## src/rtl/seg7_if.sv

```systemverilog
// Display-side bundle for the seven-segment scanner: data/controls in,
// segment/anode pins and frame marker out.
interface seg7_if #(
    parameter int NUM_DIGITS = 4
);
    logic [4*NUM_DIGITS-1:0] value;
    logic [NUM_DIGITS-1:0]   dp;
    logic                    load;
    logic                    lz_en;
    logic [7:0]              seg_out;
    logic [NUM_DIGITS-1:0]   anode;
    logic                    frame_start;

    modport master (
        output value, dp, load, lz_en,
        input  seg_out, anode, frame_start
    );

    modport slave (
        input  value, dp, load, lz_en,
        output seg_out, anode, frame_start
    );
endinterface

```

## src/rtl/seg7_scan_driver.sv

```systemverilog
// Time-multiplexed N-digit common-anode seven-segment driver with per-slot
// blanking, frame-atomic updates and leading-zero suppression.
module seg7_scan_driver #(
    parameter int NUM_DIGITS       = 4,
    parameter int REFRESH_DIV      = 50000,
    parameter int BLANK_CYCLES     = 64,
    parameter bit ANODE_ACTIVE_LOW = 1'b1
) (
    input  logic  clk,
    input  logic  rst,
    seg7_if.slave bus
);
    localparam int CNT_W     = $clog2(REFRESH_DIV);
    localparam int IDX_W     = (NUM_DIGITS > 1) ? $clog2(NUM_DIGITS) : 1;
    localparam int VAL_W     = 4 * NUM_DIGITS;
    localparam bit HAS_BLANK = (BLANK_CYCLES > 0);
    localparam int BLANK_LIM = HAS_BLANK ? BLANK_CYCLES : 1;
    localparam logic [CNT_W-1:0]      CNT_LAST  = CNT_W'(REFRESH_DIV - 1);
    localparam logic [CNT_W-1:0]      CNT_BLANK = CNT_W'(BLANK_LIM);
    localparam logic [IDX_W-1:0]      IDX_LAST  = IDX_W'(NUM_DIGITS - 1);
    localparam logic [NUM_DIGITS-1:0] ANODE_OFF = {NUM_DIGITS{ANODE_ACTIVE_LOW}};

    typedef enum logic {PH_BLANK = 1'b0, PH_ON = 1'b1} phase_t;

    function automatic logic [6:0] font(input logic [3:0] nib);
        logic [6:0] f;
        case (nib)
            4'h0:    f = 7'h40;
            4'h1:    f = 7'h79;
            4'h2:    f = 7'h24;
            4'h3:    f = 7'h30;
            4'h4:    f = 7'h19;
            4'h5:    f = 7'h12;
            4'h6:    f = 7'h02;
            4'h7:    f = 7'h78;
            4'h8:    f = 7'h00;
            4'h9:    f = 7'h10;
            4'hA:    f = 7'h08;
            4'hB:    f = 7'h03;
            4'hC:    f = 7'h46;
            4'hD:    f = 7'h21;
            4'hE:    f = 7'h06;
            4'hF:    f = 7'h0E;
            default: f = 7'h7F;
        endcase
        return f;
    endfunction

    logic [CNT_W-1:0]      cnt_r, cnt_nxt_s;
    logic [IDX_W-1:0]      idx_r, idx_nxt_s;
    logic                  slot_end_s, boundary_s, boundary_d_r;
    phase_t                phase_r, phase_nxt_s;
    logic [VAL_W-1:0]      pend_val_r, disp_val_r;
    logic [NUM_DIGITS-1:0] pend_dp_r, disp_dp_r;
    logic                  pend_lz_r, disp_lz_r;
    logic [NUM_DIGITS-1:0] lz_blank_s, onehot_s, anode_nxt_s, anode_r;
    logic                  zero_run_s;
    logic [7:0]            seg_nxt_s, seg_r;
    logic                  frame_start_r;

    // Slot counter and digit index advance
    always_comb begin
        slot_end_s = (cnt_r == CNT_LAST);
        boundary_s = slot_end_s && (idx_r == IDX_LAST);
        if (slot_end_s) begin
            cnt_nxt_s = '0;
            idx_nxt_s = (idx_r == IDX_LAST) ? '0 : idx_r + IDX_W'(1);
        end else begin
            cnt_nxt_s = cnt_r + CNT_W'(1);
            idx_nxt_s = idx_r;
        end
    end

    // Phase of the upcoming counter value; phase_r always tracks cnt_r
    always_comb begin
        if (HAS_BLANK && (cnt_nxt_s < CNT_BLANK)) begin
            phase_nxt_s = PH_BLANK;
        end else begin
            phase_nxt_s = PH_ON;
        end
    end

    // Scan state register
    always_ff @(posedge clk) begin
        if (rst) begin
            cnt_r        <= '0;
            idx_r        <= '0;
            phase_r      <= HAS_BLANK ? PH_BLANK : PH_ON;
            boundary_d_r <= 1'b0;
        end else begin
            cnt_r        <= cnt_nxt_s;
            idx_r        <= idx_nxt_s;
            phase_r      <= phase_nxt_s;
            boundary_d_r <= boundary_s;
        end
    end

    // Pending capture; display only changes on the frame boundary, where a live load wins
    always_ff @(posedge clk) begin
        if (rst) begin
            pend_val_r <= '0;
            pend_dp_r  <= '0;
            pend_lz_r  <= 1'b0;
            disp_val_r <= '0;
            disp_dp_r  <= '0;
            disp_lz_r  <= 1'b0;
        end else begin
            if (bus.load) begin
                pend_val_r <= bus.value;
                pend_dp_r  <= bus.dp;
                pend_lz_r  <= bus.lz_en;
            end else begin
                pend_val_r <= pend_val_r;
                pend_dp_r  <= pend_dp_r;
                pend_lz_r  <= pend_lz_r;
            end
            if (boundary_s && bus.load) begin
                disp_val_r <= bus.value;
                disp_dp_r  <= bus.dp;
                disp_lz_r  <= bus.lz_en;
            end else if (boundary_s) begin
                disp_val_r <= pend_val_r;
                disp_dp_r  <= pend_dp_r;
                disp_lz_r  <= pend_lz_r;
            end else begin
                disp_val_r <= disp_val_r;
                disp_dp_r  <= disp_dp_r;
                disp_lz_r  <= disp_lz_r;
            end
        end
    end

    // Leading-zero mask: digit k blanks while it and everything above it is zero
    always_comb begin
        lz_blank_s = '0;
        zero_run_s = 1'b1;
        for (int k = NUM_DIGITS - 1; k >= 1; k--) begin
            zero_run_s    = zero_run_s && (disp_val_r[k*4 +: 4] == 4'h0);
            lz_blank_s[k] = disp_lz_r && zero_run_s;
        end
    end

    // Pin values for the current slot phase
    always_comb begin
        onehot_s    = NUM_DIGITS'(1'b1) << idx_r;
        seg_nxt_s   = 8'hFF;
        anode_nxt_s = ANODE_OFF;
        if (phase_r == PH_ON) begin
            anode_nxt_s    = onehot_s ^ ANODE_OFF;
            seg_nxt_s[6:0] = lz_blank_s[idx_r] ? 7'h7F : font(disp_val_r[{idx_r, 2'b00} +: 4]);
            seg_nxt_s[7]   = ~disp_dp_r[idx_r];
        end else begin
            anode_nxt_s = ANODE_OFF;
            seg_nxt_s   = 8'hFF;
        end
    end

    // Registered pins; frame_start lags the boundary so it lines up with digit 0's first output
    always_ff @(posedge clk) begin
        if (rst) begin
            seg_r         <= 8'hFF;
            anode_r       <= ANODE_OFF;
            frame_start_r <= 1'b0;
        end else begin
            seg_r         <= seg_nxt_s;
            anode_r       <= anode_nxt_s;
            frame_start_r <= boundary_d_r;
        end
    end

    assign bus.seg_out     = seg_r;
    assign bus.anode       = anode_r;
    assign bus.frame_start = frame_start_r;
endmodule

```

## src/flat_wrapper.sv

```systemverilog
// flat-port wrapper written by rule: the top's interface ports become plain ports
module seg7_scan_driver_flat 
#(
    parameter int NUM_DIGITS       = 4,
    parameter int REFRESH_DIV      = 50000,
    parameter int BLANK_CYCLES     = 64,
    parameter bit ANODE_ACTIVE_LOW = 1'b1
)
  (clk, rst, bus_value, bus_dp, bus_load, bus_lz_en, bus_seg_out, bus_anode, bus_frame_start);
  seg7_if #(.NUM_DIGITS(NUM_DIGITS)) bus_i ();
  input  logic clk;
  input  logic rst;
  input wire logic [$bits(bus_i.value)-1:0] bus_value;
  input wire logic [$bits(bus_i.dp)-1:0] bus_dp;
  input wire logic [$bits(bus_i.load)-1:0] bus_load;
  input wire logic [$bits(bus_i.lz_en)-1:0] bus_lz_en;
  output wire logic [$bits(bus_i.seg_out)-1:0] bus_seg_out;
  output wire logic [$bits(bus_i.anode)-1:0] bus_anode;
  output wire logic [$bits(bus_i.frame_start)-1:0] bus_frame_start;
  assign bus_i.value = bus_value;
  assign bus_i.dp = bus_dp;
  assign bus_i.load = bus_load;
  assign bus_i.lz_en = bus_lz_en;
  assign bus_seg_out = bus_i.seg_out;
  assign bus_anode = bus_i.anode;
  assign bus_frame_start = bus_i.frame_start;
  seg7_scan_driver #(.NUM_DIGITS(NUM_DIGITS), .REFRESH_DIV(REFRESH_DIV), .BLANK_CYCLES(BLANK_CYCLES), .ANODE_ACTIVE_LOW(ANODE_ACTIVE_LOW)) u_core (.clk(clk), .rst(rst), .bus(bus_i));
endmodule
```

## config.mk

```make
export PLATFORM = asap7
export DESIGN_NAME = seg7_scan_driver_flat
export DESIGN_NICKNAME = d
export VERILOG_FILES = /design/src/rtl/seg7_if.sv /design/src/rtl/seg7_scan_driver.sv /design/src/flat_wrapper.sv
export SDC_FILE = /design/constraint.sdc
export NUM_CORES = 1
export LEC_CHECK = 0
export BUFFER_PORTS_ARGS = -buffer_cell BUFx2_ASAP7_75t_R
export CORE_ASPECT_RATIO = 1.2
export CORE_UTILIZATION = 56
export CORNER = BC
export CTS_BUF_LIST = BUFx4_ASAP7_75t_R
export DETAILED_ROUTE_END_ITERATION = 8
export GPL_ROUTABILITY_DRIVEN = 0
export GPL_TIMING_DRIVEN = 0
export PLACE_DENSITY = 0.89
export SETUP_SLACK_MARGIN = 5.0
export SLEW_MARGIN = 10
export SYNTH_ARGS = -nofsm -noshare
export SYNTH_HDL_FRONTEND = slang
export SYNTH_SLANG_ARGS = --single-unit
```

## constraint.sdc

```tcl
# times in ps, capacitances in fF
create_clock -name clk -period 370 [get_ports clk]
set_clock_uncertainty 5 [all_clocks]
set_input_delay 74 -clock clk [delete_from_list [all_inputs] [get_ports clk]]
set_output_delay 74 -clock clk [all_outputs]
set_load 1 [all_outputs]
```

==> results of run 1 <==
power by group through the flow:
stage               clock (uW)  combinational [uW]  sequential, uW
floorplan                    0                30.2             326
global placement             0                38.6             327
detailed placement           0                39.0             327
CTS                        177                39.2             316
global route               186                40.9             316
finish                     176                39.1             316
synth_stat cells, types with 2 or more instances:
| cell type | instances |
|---|---|
| OA211x2 | 32 |
| BUFx3 | 3 |
| OR4x1 | 5 |
| NAND2x1 | 54 |
| OAI21x1 | 10 |
| XNOR2x2 | 3 |
| NOR2x1 | 6 |
| BUFx2 | 20 |
| AO21x2 | 2 |
| OR2x2 | 12 |
| BUFx6f | 5 |
| INVx1 | 38 |
| AND3x1 | 20 |
| DFFHQNx1 | 75 |
| AOI21x1 | 4 |
| OR5x1 | 2 |
| AO21x1 | 13 |
| AO221x1 | 3 |
| OR3x1 | 16 |
| NAND3x1 | 2 |
| OA21x2 | 17 |
| XOR2x2 | 3 |
| AND2x2 | 21 |
| AND4x1 | 7 |
cells by family (layout without fill, tap and decap cells):
| logic type | after synthesis | in the layout | synth area share, % |
|---|---|---|---|
| AOI/OAI and AO/OA | 84 | 84 | 18.67 |
| xor gates and xnor gates | 6 | 6 | 1.913 |
| adders and majority gates | 1 | 1 | 0.2609 |
| buffers and inverters | 67 | 117 | 8.696 |
| DFF | 75 | 75 | 43.48 |
| and+or+nand+nor | 149 | 149 | 26.99 |
registers in the layout, indices dropped and copies added (netlist names), 2 cells and up:
| name | cells |
|---|---|
| u_core.disp_dp_r | 4 |
| u_core.pend_val_r | 16 |
| u_core.bus.anode | 4 |
| u_core.cnt_r | 16 |
| u_core.idx_r | 2 |
| u_core.bus.seg_out | 8 |
| u_core.disp_val_r | 16 |
| u_core.pend_dp_r | 4 |
worst max-delay path: cells and delay by family (launching register included):
family	cells	cell delay (ps)
and+or+nand+nor	3	81
DFF	1	52
AOI/OAI and AO/OA	2	38
buffers and inverters	2	32
xor gates and xnor gates	1	28
final cells by class:
type	count	area, sq um
timing repair buffer	36	2.624
buffer	29	2.712
clock inverter	3	0.2041
multi-input combinational	240	24.06
sequential	75	21.87
tap	76	2.216
fill	468	31.62
clock buffer	11	1.123
inverter	38	1.662
cell usage in the layout, fill, tap and decap left out, types with 2 or more instances in the layout:
master / netlist / routed
INVx2: 0 / 2
AO21x2: 2 / 2
XOR2x2: 3 / 3
AO221x1: 3 / 3
OR5x1: 2 / 2
OR4x1: 5 / 5
INVx1: 38 / 38
AND4x1: 7 / 7
NAND3x1: 2 / 2
BUFx2: 20 / 56
AOI21x1: 4 / 4
BUFx6f: 5 / 5
OA211x2: 32 / 32
OR3x1: 16 / 16
DFFHQNx1: 75 / 75
AND3x1: 20 / 20
OR2x2: 12 / 12
AO21x1: 13 / 13
OA21x2: 17 / 17
BUFx4: 0 / 11
BUFx3: 3 / 3
NOR2x1: 6 / 6
NAND2x1: 54 / 54
XNOR2x2: 3 / 3
AND2x2: 21 / 21
OAI21x1: 10 / 10
layer usage:
layer | vias up | share of wire (%) | GRT usage, %
M5 | 0 | 4.0 | 3.733
M1 | 1375 | - | -
M2 | 1789 | 37 | 16.95
M7 | - | 0 | 0
M3 | 174 | 51 | 16.86
M4 | 34 | 7.8 | 2.608
M6 | 0 | 0 | 0
metrics by stage:
| step | setup slack [ps] | cell area, sq um | std cells | hold slack (ps) | power (uW) |
|---|---|---|---|---|---|
| 5_1_grt | 118.1 | 56.47 | 508 | 26.72 | 543.1 |
| 2_1_floorplan | 131.8 | 50.30 | 382 | 27.41 | 356.7 |
| 3_3_place_gp | 125.2 | 55.14 | 494 | 27.87 | 365.2 |
| 3_5_place_dp | 122.5 | 55.14 | 494 | 28.16 | 365.9 |
| 4_1_cts | 125.7 | 56.47 | 508 | 27.33 | 532.3 |
| 6_report | 124.4 | 56.47 | 508 | 28.02 | 530.5 |
worst max path at each step:
stage | end | slack (ps) | depth (start not counted)
after floorplan | u_core.phase_r | 132 | 8
after global placement | u_core.phase_r | 125 | 8
after detailed placement | u_core.phase_r | 123 | 8
after CTS | u_core.phase_r | 126 | 8
after global routing | u_core.phase_r | 118 | 8
final | u_core.phase_r | 124 | 8
==> summary.md, run 1 <==
| Metric | Value |
|---|---|
| Outcome | `finished clean` |
| Synth Instances | `382` |
| Initial DRC Count | `95` |
| Routed Antenna Nets | `0` |
| Crit. End Element | `flip-flop` |
| Hpwl dp | `620.4 microns` |
| Ys async rst share | `0%` |
| Worst reg-to-reg setup slack | `between 100 and 150 ps` |
| Crit-path cells | `OR4x1 -> BUFx6f -> OR3x1 -> BUFx6f -> OR3x1 -> XOR2x2 -> AO22x1 -> OA31x2` |
| Critical R2R Capture | `u_core.phase_r` |
| Hold WC Path Type | `reg -> reg` |
| Crit-path max FO | `8` |
| Power Internal | `407.8 uW` |
| Grt total ovfl | `0` |
| CTS max path bufs | `2` |
| WS Path Type | `reg -> reg` |
| Setup violations, final | `0` |
| Post_cts resized | `0` |
| Layout cell share with drive strength beyond 1 | `40.28%` |
| Share of total power in the clock network | `33.1%` |
| Synth area leaders | `DFFHQNx1 43%, NAND2x1 9.4%, OA211x2 7.4%, AND2x2 3.7%, AND3x1 3.5%` |
| Routed wire length | `roughly 820 microns` |
| Skew-Pair Late Insertion Delay | `47 ps` |
| Crit path time final | `around 250 ps` |
| RSZ-0062 raised after global routing | `false` |
| Worst IR Drop VDD | `2.557 mV` |
| First-pass GRT wire length | `1387 microns` |
| Die W | `10.65 microns` |
| TritonRoute pass-1 iters | `4` |
| Most used DFF post-synth | `DFFHQNx1` |
| CP required | `404 ps` |
| Flop pwr share | `59.5%` |
| Fmax | `4072 MHz` |
| Final Hold Fails | `0` |
| Core area | `88.09 sq um` |
| R2R cell count | `8` |
| Vias | `3372` |
| Worst Hold End | `u_core.bus.frame_start` |
| CTS clk-pin slew, worst paths | `18 ps` |
| N_diodes | `0` |
| CP startpoint | `u_core.cnt_r[0]` |
| DRT M2 WL | `305 microns` |
| Lkg Pwr | `0.03840 uW` |
| Critical Path Source Type | `flip-flop` |
| Clock Root Buffer | `BUFx4` |
| Area of the mapped netlist | `slightly above 50 sq um` |
| TritonCTS clock tree | `built` |
| Switching Share | `23.12%` |
| Yosys top cell area share | `43.48%` |
| Slew headroom | `82.08%` |
| Min-delay src | `u_core.boundary_d_r` |
| Setup TNS Final | `0 ps` |
| Logic pwr share | `7.4%` |
| Final Cycle Share | `66.38%` |
| Ports | `37` |
| Area leader, netlist | `DFFHQNx1` |
| Number of global-route vias before repair | `roughly 3300` |
| Seq/Total Area, Yosys | `between 40% and 50%` |
| Die span in y | `between 10 and 15 microns` |
| CTS Hold Bufs | `0` |
| Die area | `about 130 sq um` |
| H-tree levels | `3` |
| M4 Wirelength | `approximately 64 microns` |
| Max-Cap Viols | `0` |
| FF-to-FF Start | `u_core.cnt_r[0]` |
| Setup bufs post-CTS | `0` |
| Worst Hold Depth | `1` |
| Post-Syn Nets | `between 400 and 500` |
| Slowest-stage cell, CP | `DFFHQNx1` |
| GRT Util Overall | `8.212%` |
| Starting density of the core | `57.10%` |
| Finished Core Util | `64.10%` |
| NumNets Final | `453` |
| Final slew viol count | `0` |
| Synth warn | `1` |
| Yosys cell types | `33` |
| CTS buffer count | `9` |
| Switching pwr | `122.6 uW` |
| PD cells | `9394 mW/mm^2` |
| Site Rows | `38` |
| Routed length per instance | `1.610 microns` |
| Worst Path Arrival | `280 ps` |
| Clock sinks | `75` |
| M3 WL post-DR | `415 microns` |
| Vias per cell | `6.638` |
| Flops & latches, synth | `75` |
| Slew of the pin with the lowest slew margin | `57.35 ps` |
| Port bufs | `36` |
| Synth-to-layout area growth | `12.26%` |
| Average size of a mapped cell | `0.1317 sq um` |
| DRC Markers | `0` |
| Worst path max stage delay | `52 ps` |
| Largest net degree at the start of global routing | `12` |
Note: power is estimated with default switching activity, not from simulation.
==> inputs of run 2 (changes only) <==
Settings changed: ABC_AREA set to 1, CORE_UTILIZATION 56 to 55, PLACE_DENSITY 0.89 to 0.9.
Clock period 370 ps to 205 ps, I/O delays scaled along.
==> run 2 against run 1 <==
Against the previous run:
- die area up 9.4%
- worst hold slack worse by 16 ps
- cell area up 19%
- synthesized area up 9.4%
- sequential cell count unchanged
- synthesized cell count up 12%
- setup slack worse by 120 ps
- maximum frequency up 21%
==> summary.md, run 2 <==
| Metric | Value |
|---|---|
| Outcome | `finished clean` |
| Finished Core Util | `68.85%` |
| Synth top cells by count | `75 x DFFHQNx1, 71 x NOR2x1, 60 x NAND2x1` |
| First-pass GRT wire length | `1529 microns` |
| PD cells | `14760 mW/mm^2` |
| Routed Antenna Nets | `0` |
| Site Rows | `40` |
| Synth warn | `1` |
| Final Cycle Share | `a little over nine tenths` |
| TritonCTS clock tree | `built` |
| Synth-to-layout area growth | `22.54%` |
| CTS max path bufs | `2` |
| Slew headroom | `83.59%` |
| M3 WL post-DR | `between 500 and 600 microns` |
| Fmax | `slightly below 5000 MHz` |
| Die area | `144.3 sq um` |
| Area leader, netlist | `DFFHQNx1` |
| DRC Markers | `0` |
| Flops & latches, synth | `75` |
| CTS clk-pin slew, worst paths | `20 ps` |
| M4 Wirelength | `72 microns` |
| Layout cell share with drive strength beyond 1 | `38.93%` |
| Average size of a mapped cell | `0.1286 sq um` |
| NumNets Final | `543` |
| Setup violations, final | `0` |
| Critical Path Source Type | `flip-flop` |
| Slew of the pin with the lowest slew margin | `52.53 ps` |
| Clock Root Buffer | `BUFx4` |
| Crit. End Element | `flip-flop` |
| Ports | `37` |
| Clock sinks | `75` |
| Worst Path Arrival | `234 ps` |
| Lkg Pwr | `0.04674 uW` |
| CTS buffer count | `9` |
| H-tree levels | `3` |
| Starting density of the core | `56.19%` |
| Die span in y | `12.96 microns` |
| Synth area leaders | `DFFHQNx1 40%, NOR2x1 11%, NAND2x1 9.5%, AO21x1 4.1%, INVx1 4.0%` |
| TritonRoute pass-1 iters | `4` |
| Post-Syn Nets | `approximately 450` |
| Most common cell after layout, fill and taps aside | `DFFHQNx1` |
| CP required | `237 ps` |
| Final hold slack | `~12 ps` |
| Most frequent cell after synthesis | `DFFHQNx1` |
| Most used DFF post-synth | `DFFHQNx1` |
| Initial DRC Count | `60` |
| Core area | `97.98 sq um` |
| Grt total ovfl | `0` |
| Crit-path max FO | `3` |
| RSZ-0062 raised after global routing | `true` |
| DRT M2 WL | `364 microns` |
| Crit path time final | `202.4 ps` |
| Placed Area | `60.16 sq um` |
| Seq/Total Area, Yosys | `39.72%` |
| Max-Cap Viols | `0` |
| Die W | `11.13 microns` |
| Area of the mapped netlist | `55.05 sq um` |
| Hpwl dp | `651.8 microns` |
| Yosys top cell area share | `roughly two fifths` |
| GRT Util Overall | `just over 8%` |
| Routed wire length | `between 900 and 1000 microns` |
| Dpl cells | `543` |
| Skew-Pair Late Insertion Delay | `49 ps` |
| Vias | `3639` |
| Ys async rst share | `0%` |
| Worst IR Drop VDD | `7.543 mV` |
| Registers with the most flip-flops | `u_core.cnt_r x16, u_core.disp_val_r x16, u_core.pend_val_r x16` |
| Port bufs | `35` |
| Design area | `about 67 sq um` |
| Yosys cell types | `34` |
| DR top layer | `M5` |
| Most frequent cells in the layout | `70 x DFFHQNx1, 64 x NOR2x1, 51 x NAND2x1, 49 x BUFx2, 47 x INVx1` |
| Final slew viol count | `0` |
| N_diodes | `0` |
| WS Path Type | `reg -> reg` |
| Hold WC Path Type | `in -> reg` |
| Number of global-route vias before repair | `3546` |
| Non-filler cells, final | `604` |
| Synth Instances | `428` |
| Routed length per instance | `about 1.6 microns` |
| Largest net degree at the start of global routing | `15` |
| Vias per cell | `~6` |
| Final Hold Fails | `0` |
==> run 2: cell types whose count changed in the layout (fill, tap and decap cells not counted), moves of 14 or more <==
| cell | change |
|---|---|
| NOR2x1 | +58 |
| BUFx3 | +39 |
| OA211x2 | -25 |
| NAND2x2 | +19 |
| OR3x1 | -16 |
| OA21x2 | -15 |
| NOR2x2 | +14 |
| OAI22x1 | +14 |
==> run 2: power breakdown <==
part	internal, uW	leakage, uW	switching [uW]	total (uW)
combinational	37.1	0.0336	42.4	79.5
clock	128	0.00117	222	351
sequential	560	0.0120	5.23	566
==> run 2: cells by family after synthesis <==
family	after synthesis	synth area share, %
flops	75	39.72
compound gates	77	16.00
buf+inv	82	9.057
simple gates	189	33.82
fa+ha+maj	1	0.2383
xor+xnor	4	1.165
==> run 2: path summary, 6_finish.rpt <==
| check | startpoint | endpoint | slack (ps) | cells past startpoint |
|---|---|---|---|---|
| worst max-delay path | u_core.cnt_r[7] | u_core.phase_r | 3 | 11 |
| worst max register to register | u_core.cnt_r[7] | u_core.phase_r | 3 | 11 |
| worst min register to register | u_core.boundary_d_r | u_core.bus.frame_start | 29 | 1 |
| worst min-delay path | bus_dp[3] | u_core.disp_dp_r[3] | 12 | 4 |
==> run 2: repair_timing <==
| action | 4_1_cts | 5_1_grt |
|---|---|---|
| gates resized for setup | 9 | 19 |
| pin swaps | 14 | 29 |
| hold buffers | 0 | 0 |
| setup endpoints to repair | 31 | 30 |
| setup buffers | 30 | 15 |
==> run 2: stage by stage <==
step	power, uW	TNS [ps]	setup slack [ps]
finish	995.8	0	2.578
global route	1017	-4.582	-2.660
CTS	995.8	0	3.659
detailed placement	660.5	-724.9	-31.18
global placement	659.5	-632.4	-27.79
floorplan	644.3	-103.5	-12.02
==> run 2: cell type report <==
cell class / instances / area [sq um]
timing repair buffer: 80 / 6.955
tap: 80 / 2.333
clock buffer: 9 / 0.9185
sequential: 75 / 21.94
inverter: 59 / 2.872
buffer: 23 / 2.274
clock inverter: 7 / 0.8456
fill: 409 / 30.52
multi-input combinational: 271 / 29.32
==> run 2: critical path, stage by stage (launching register included) <==
cell and delay [ps]:
DFFHQNx2 48, BUFx6f 17, NOR2x1 11, NAND2x1 12, BUFx3 17, INVx1 10
NAND2x2 10, NAND2x1 16, AOI21x1 10, NAND2x1 13, NOR2x1 10, AOI21x1 9
==> run 2: layer usage <==
| layer | track usage (%) | vias up |
|---|---|---|
| M6 | 0 | 0 |
| M1 | - | 1516 |
| M4 | 2.463 | 31 |
| M2 | 16.79 | 1940 |
| M7 | 0 | - |
| M3 | 17.44 | 152 |
| M5 | 3.579 | 0 |
==> inputs of run 3 (changes only) <==
Settings changed: CAP_MARGIN set to 15, RECOVER_POWER set to 50.
Clock period 205 ps to 170 ps, I/O delays scaled along.
==> run 3 against run 2 <==
Against the previous run:
- routed wire length increased by 7.0%
- total power increased by 24%
- combinational power increased by 26%
- core utilization increased by 2.2 points
- setup slack got worse by 34 ps
- the flow now finishes with violations (setup timing)
- die area unchanged
- first-iteration DRC count increased by 17%
- clock power increased by 28%
- via count increased by 4.9%
==> summary.md, run 3 (same netlist as run 2, synthesis figures left out) <==
| Metric | Value |
|---|---|
| Outcome | `complete, but fails checks` |
| Failing checks | `setup timing` |
| Slew headroom | `82.33%` |
| Clock Root Buffer | `BUFx4` |
| Most common cell after layout, fill and taps aside | `DFFHQNx1` |
| Setup TNS Final | `-925.8 ps` |
| Routed wire length | `approximately 1100 microns` |
| Die area | `144.3 sq um` |
| Design area | `69.66 sq um` |
| Setup violations, final | `44` |
| WS Path Type | `reg -> reg` |
| PD cells | `17660 mW/mm^2` |
| Top Family by Delay on Critical Path | `simple AND/OR/NAND/NOR gates` |
| Worst Path Arrival | `between 200 and 250 ps` |
| Final slew viol count | `0` |
| Placed Area | `60.38 sq um` |
| RSZ-0062 raised after global routing | `true` |
| N_diodes | `0` |
| Most frequent CP cell | `NOR2x2` |
| Initial DRC Count | `70` |
| Crit-path max FO | `6` |
| CP required | `201 ps` |
| Vias | `3817` |
| Site Rows | `40` |
| CTS max path bufs | `2` |
| Routed Antenna Nets | `0` |
| Ports | `37` |
| Max-Cap Viols | `0` |
| Synth-to-layout area growth | `26.54%` |
| Crit-path cells | `NOR2x2 -> AND2x4 -> NAND2x2 -> NOR2x2 -> NAND2x2 -> NOR2x2 -> NOR2x2 -> INVx6 -> BUFx6f -> OAI22x1` |
| H-tree levels | `3` |
| Number of global-route vias before repair | `about 3700` |
| Skew-Pair Late Insertion Delay | `48 ps` |
| Hpwl dp | `about 660 microns` |
| CTS buffer count | `9` |
| Vias per cell | `about 6.1` |
| Fmax | `4971 MHz` |
| Hold WC Path Type | `in -> reg` |
| DRT M2 WL | `388 microns` |
| Slew of the pin with the lowest slew margin | `56.56 ps` |
| Most frequent cells in the layout | `70 x DFFHQNx1, 64 x NOR2x1, 57 x BUFx3, 49 x NAND2x1, 48 x BUFx2` |
| Final Hold Fails | `0` |
| Dpl cells | `around 540` |
| Core area | `97.98 sq um` |
| Routed length per instance | `1.711 microns` |
| CTS Hold Bufs | `0` |
| Crit. End Element | `flip-flop` |
| M3 WL post-DR | `569 microns` |
| Grt total ovfl | `0` |
| Worst IR Drop VDD | `7.643 mV` |
| TritonCTS clock tree | `built` |
| Lkg Pwr | `between 0.04 and 0.05 uW` |
| Crit path time final | `201.2 ps` |
| CTS clk-pin slew, worst paths | `just under 20 ps` |
| Non-filler cells, final | `between 600 and 700` |
| Final setup margin | `-31.15 ps` |
| Layout cell share with drive strength beyond 1 | `41.33%` |
| GRT Util Overall | `between 9 and 10%` |
| NumNets Final | `561` |
| Registers with the most flip-flops | `u_core.cnt_r x16, u_core.disp_val_r x16, u_core.pend_val_r x16` |
| Die span in y | `roughly 13 microns` |
| Port bufs | `35` |
| TritonRoute pass-1 iters | `3` |
| Worst path max stage delay | `48 ps` |
| Clock sinks | `75` |
| Worst Path Buf+Inv | `2` |
| DRC Markers | `0` |
| Starting density of the core | `56.19%` |
| Critical Path Source Type | `flip-flop` |
| Slowest-stage cell, CP | `DFFHQNx1` |
| M4 Wirelength | `72 microns` |
| Final hold slack | `5.885 ps` |
| Final Cycle Share | `118.3%` |
| First-pass GRT wire length | `roughly 1700 microns` |
| Die W | `11.13 microns` |
| Largest net degree at the start of global routing | `16` |
-- run 3: layer usage --
layer | vias up | part of all wire [%] | global-route usage, %
M1 | 1552 | - | -
M2 | 2053 | 36 | 18.31
M3 | 180 | 53 | 20.09
M4 | 32 | 6.8 | 2.463
M5 | 0 | 3.0 | 2.706
M6 | 0 | 0 | 0
M7 | - | 0 | 0
-- run 3: report_power, final --
part	switching, uW	internal [uW]	total, uW
clock	287	162	448
combinational	52.9	47.3	100
sequential	6.64	675	681
-- run 3: path summary, 6_finish.rpt --
| kind | cells after the start | endpoint | startpoint | slack [ps] |
|---|---|---|---|---|
| hold reg to reg | 1 | u_core.bus.frame_start | u_core.boundary_d_r | 29 |
| setup / recovery | 10 | u_core.disp_val_r[3] | u_core.cnt_r[0] | -31 |
| hold / removal | 2 | u_core.cnt_r[8] | rst | 6 |
| setup reg to reg | 10 | u_core.disp_val_r[3] | u_core.cnt_r[0] | -31 |
-- run 3: timing repair --
| action | CTS | global route |
|---|---|---|
| setup endpoints to repair | 46 | 48 |
| pin swaps | 32 | 21 |
| gates cloned | 2 | 0 |
| gates resized for setup | 25 | 8 |
| setup buffers | 52 | 10 |
-- run 3: per-stage QoR --
step | power (uW) | worst slack, ps | util, %
finish | 1230 | -31.15 | 71.10
global route | 1256 | -36.21 | 71.10
CTS | 1225 | -26.79 | 69.84
detailed placement | 797.5 | -64.58 | 61.62
global placement | 796.2 | -62.56 | 61.62
floorplan | 777.8 | -46.83 | -
-- run 3: final cells by class --
class	instances	area (sq um)
Sequential cell	75	21.94
Clock buffer	9	0.9185
Fill cell	418	28.31
Tap cell	80	2.333
Inverter	59	2.887
Clock inverter	7	1.152
Multi-Input combinational cell	271	29.55
Timing Repair Buffer	98	8.529
Buffer	23	2.347
-- run 3: worst reg2reg max path, stage by stage, from the launching register on --
cell	delay [ps]
DFFHQNx1	48
NOR2x2	17
AND2x4	19
NAND2x2	9
NOR2x2	12
NAND2x2	14
NOR2x2	13
NOR2x2	16
INVx6	10
BUFx6f	18
OAI22x1	9
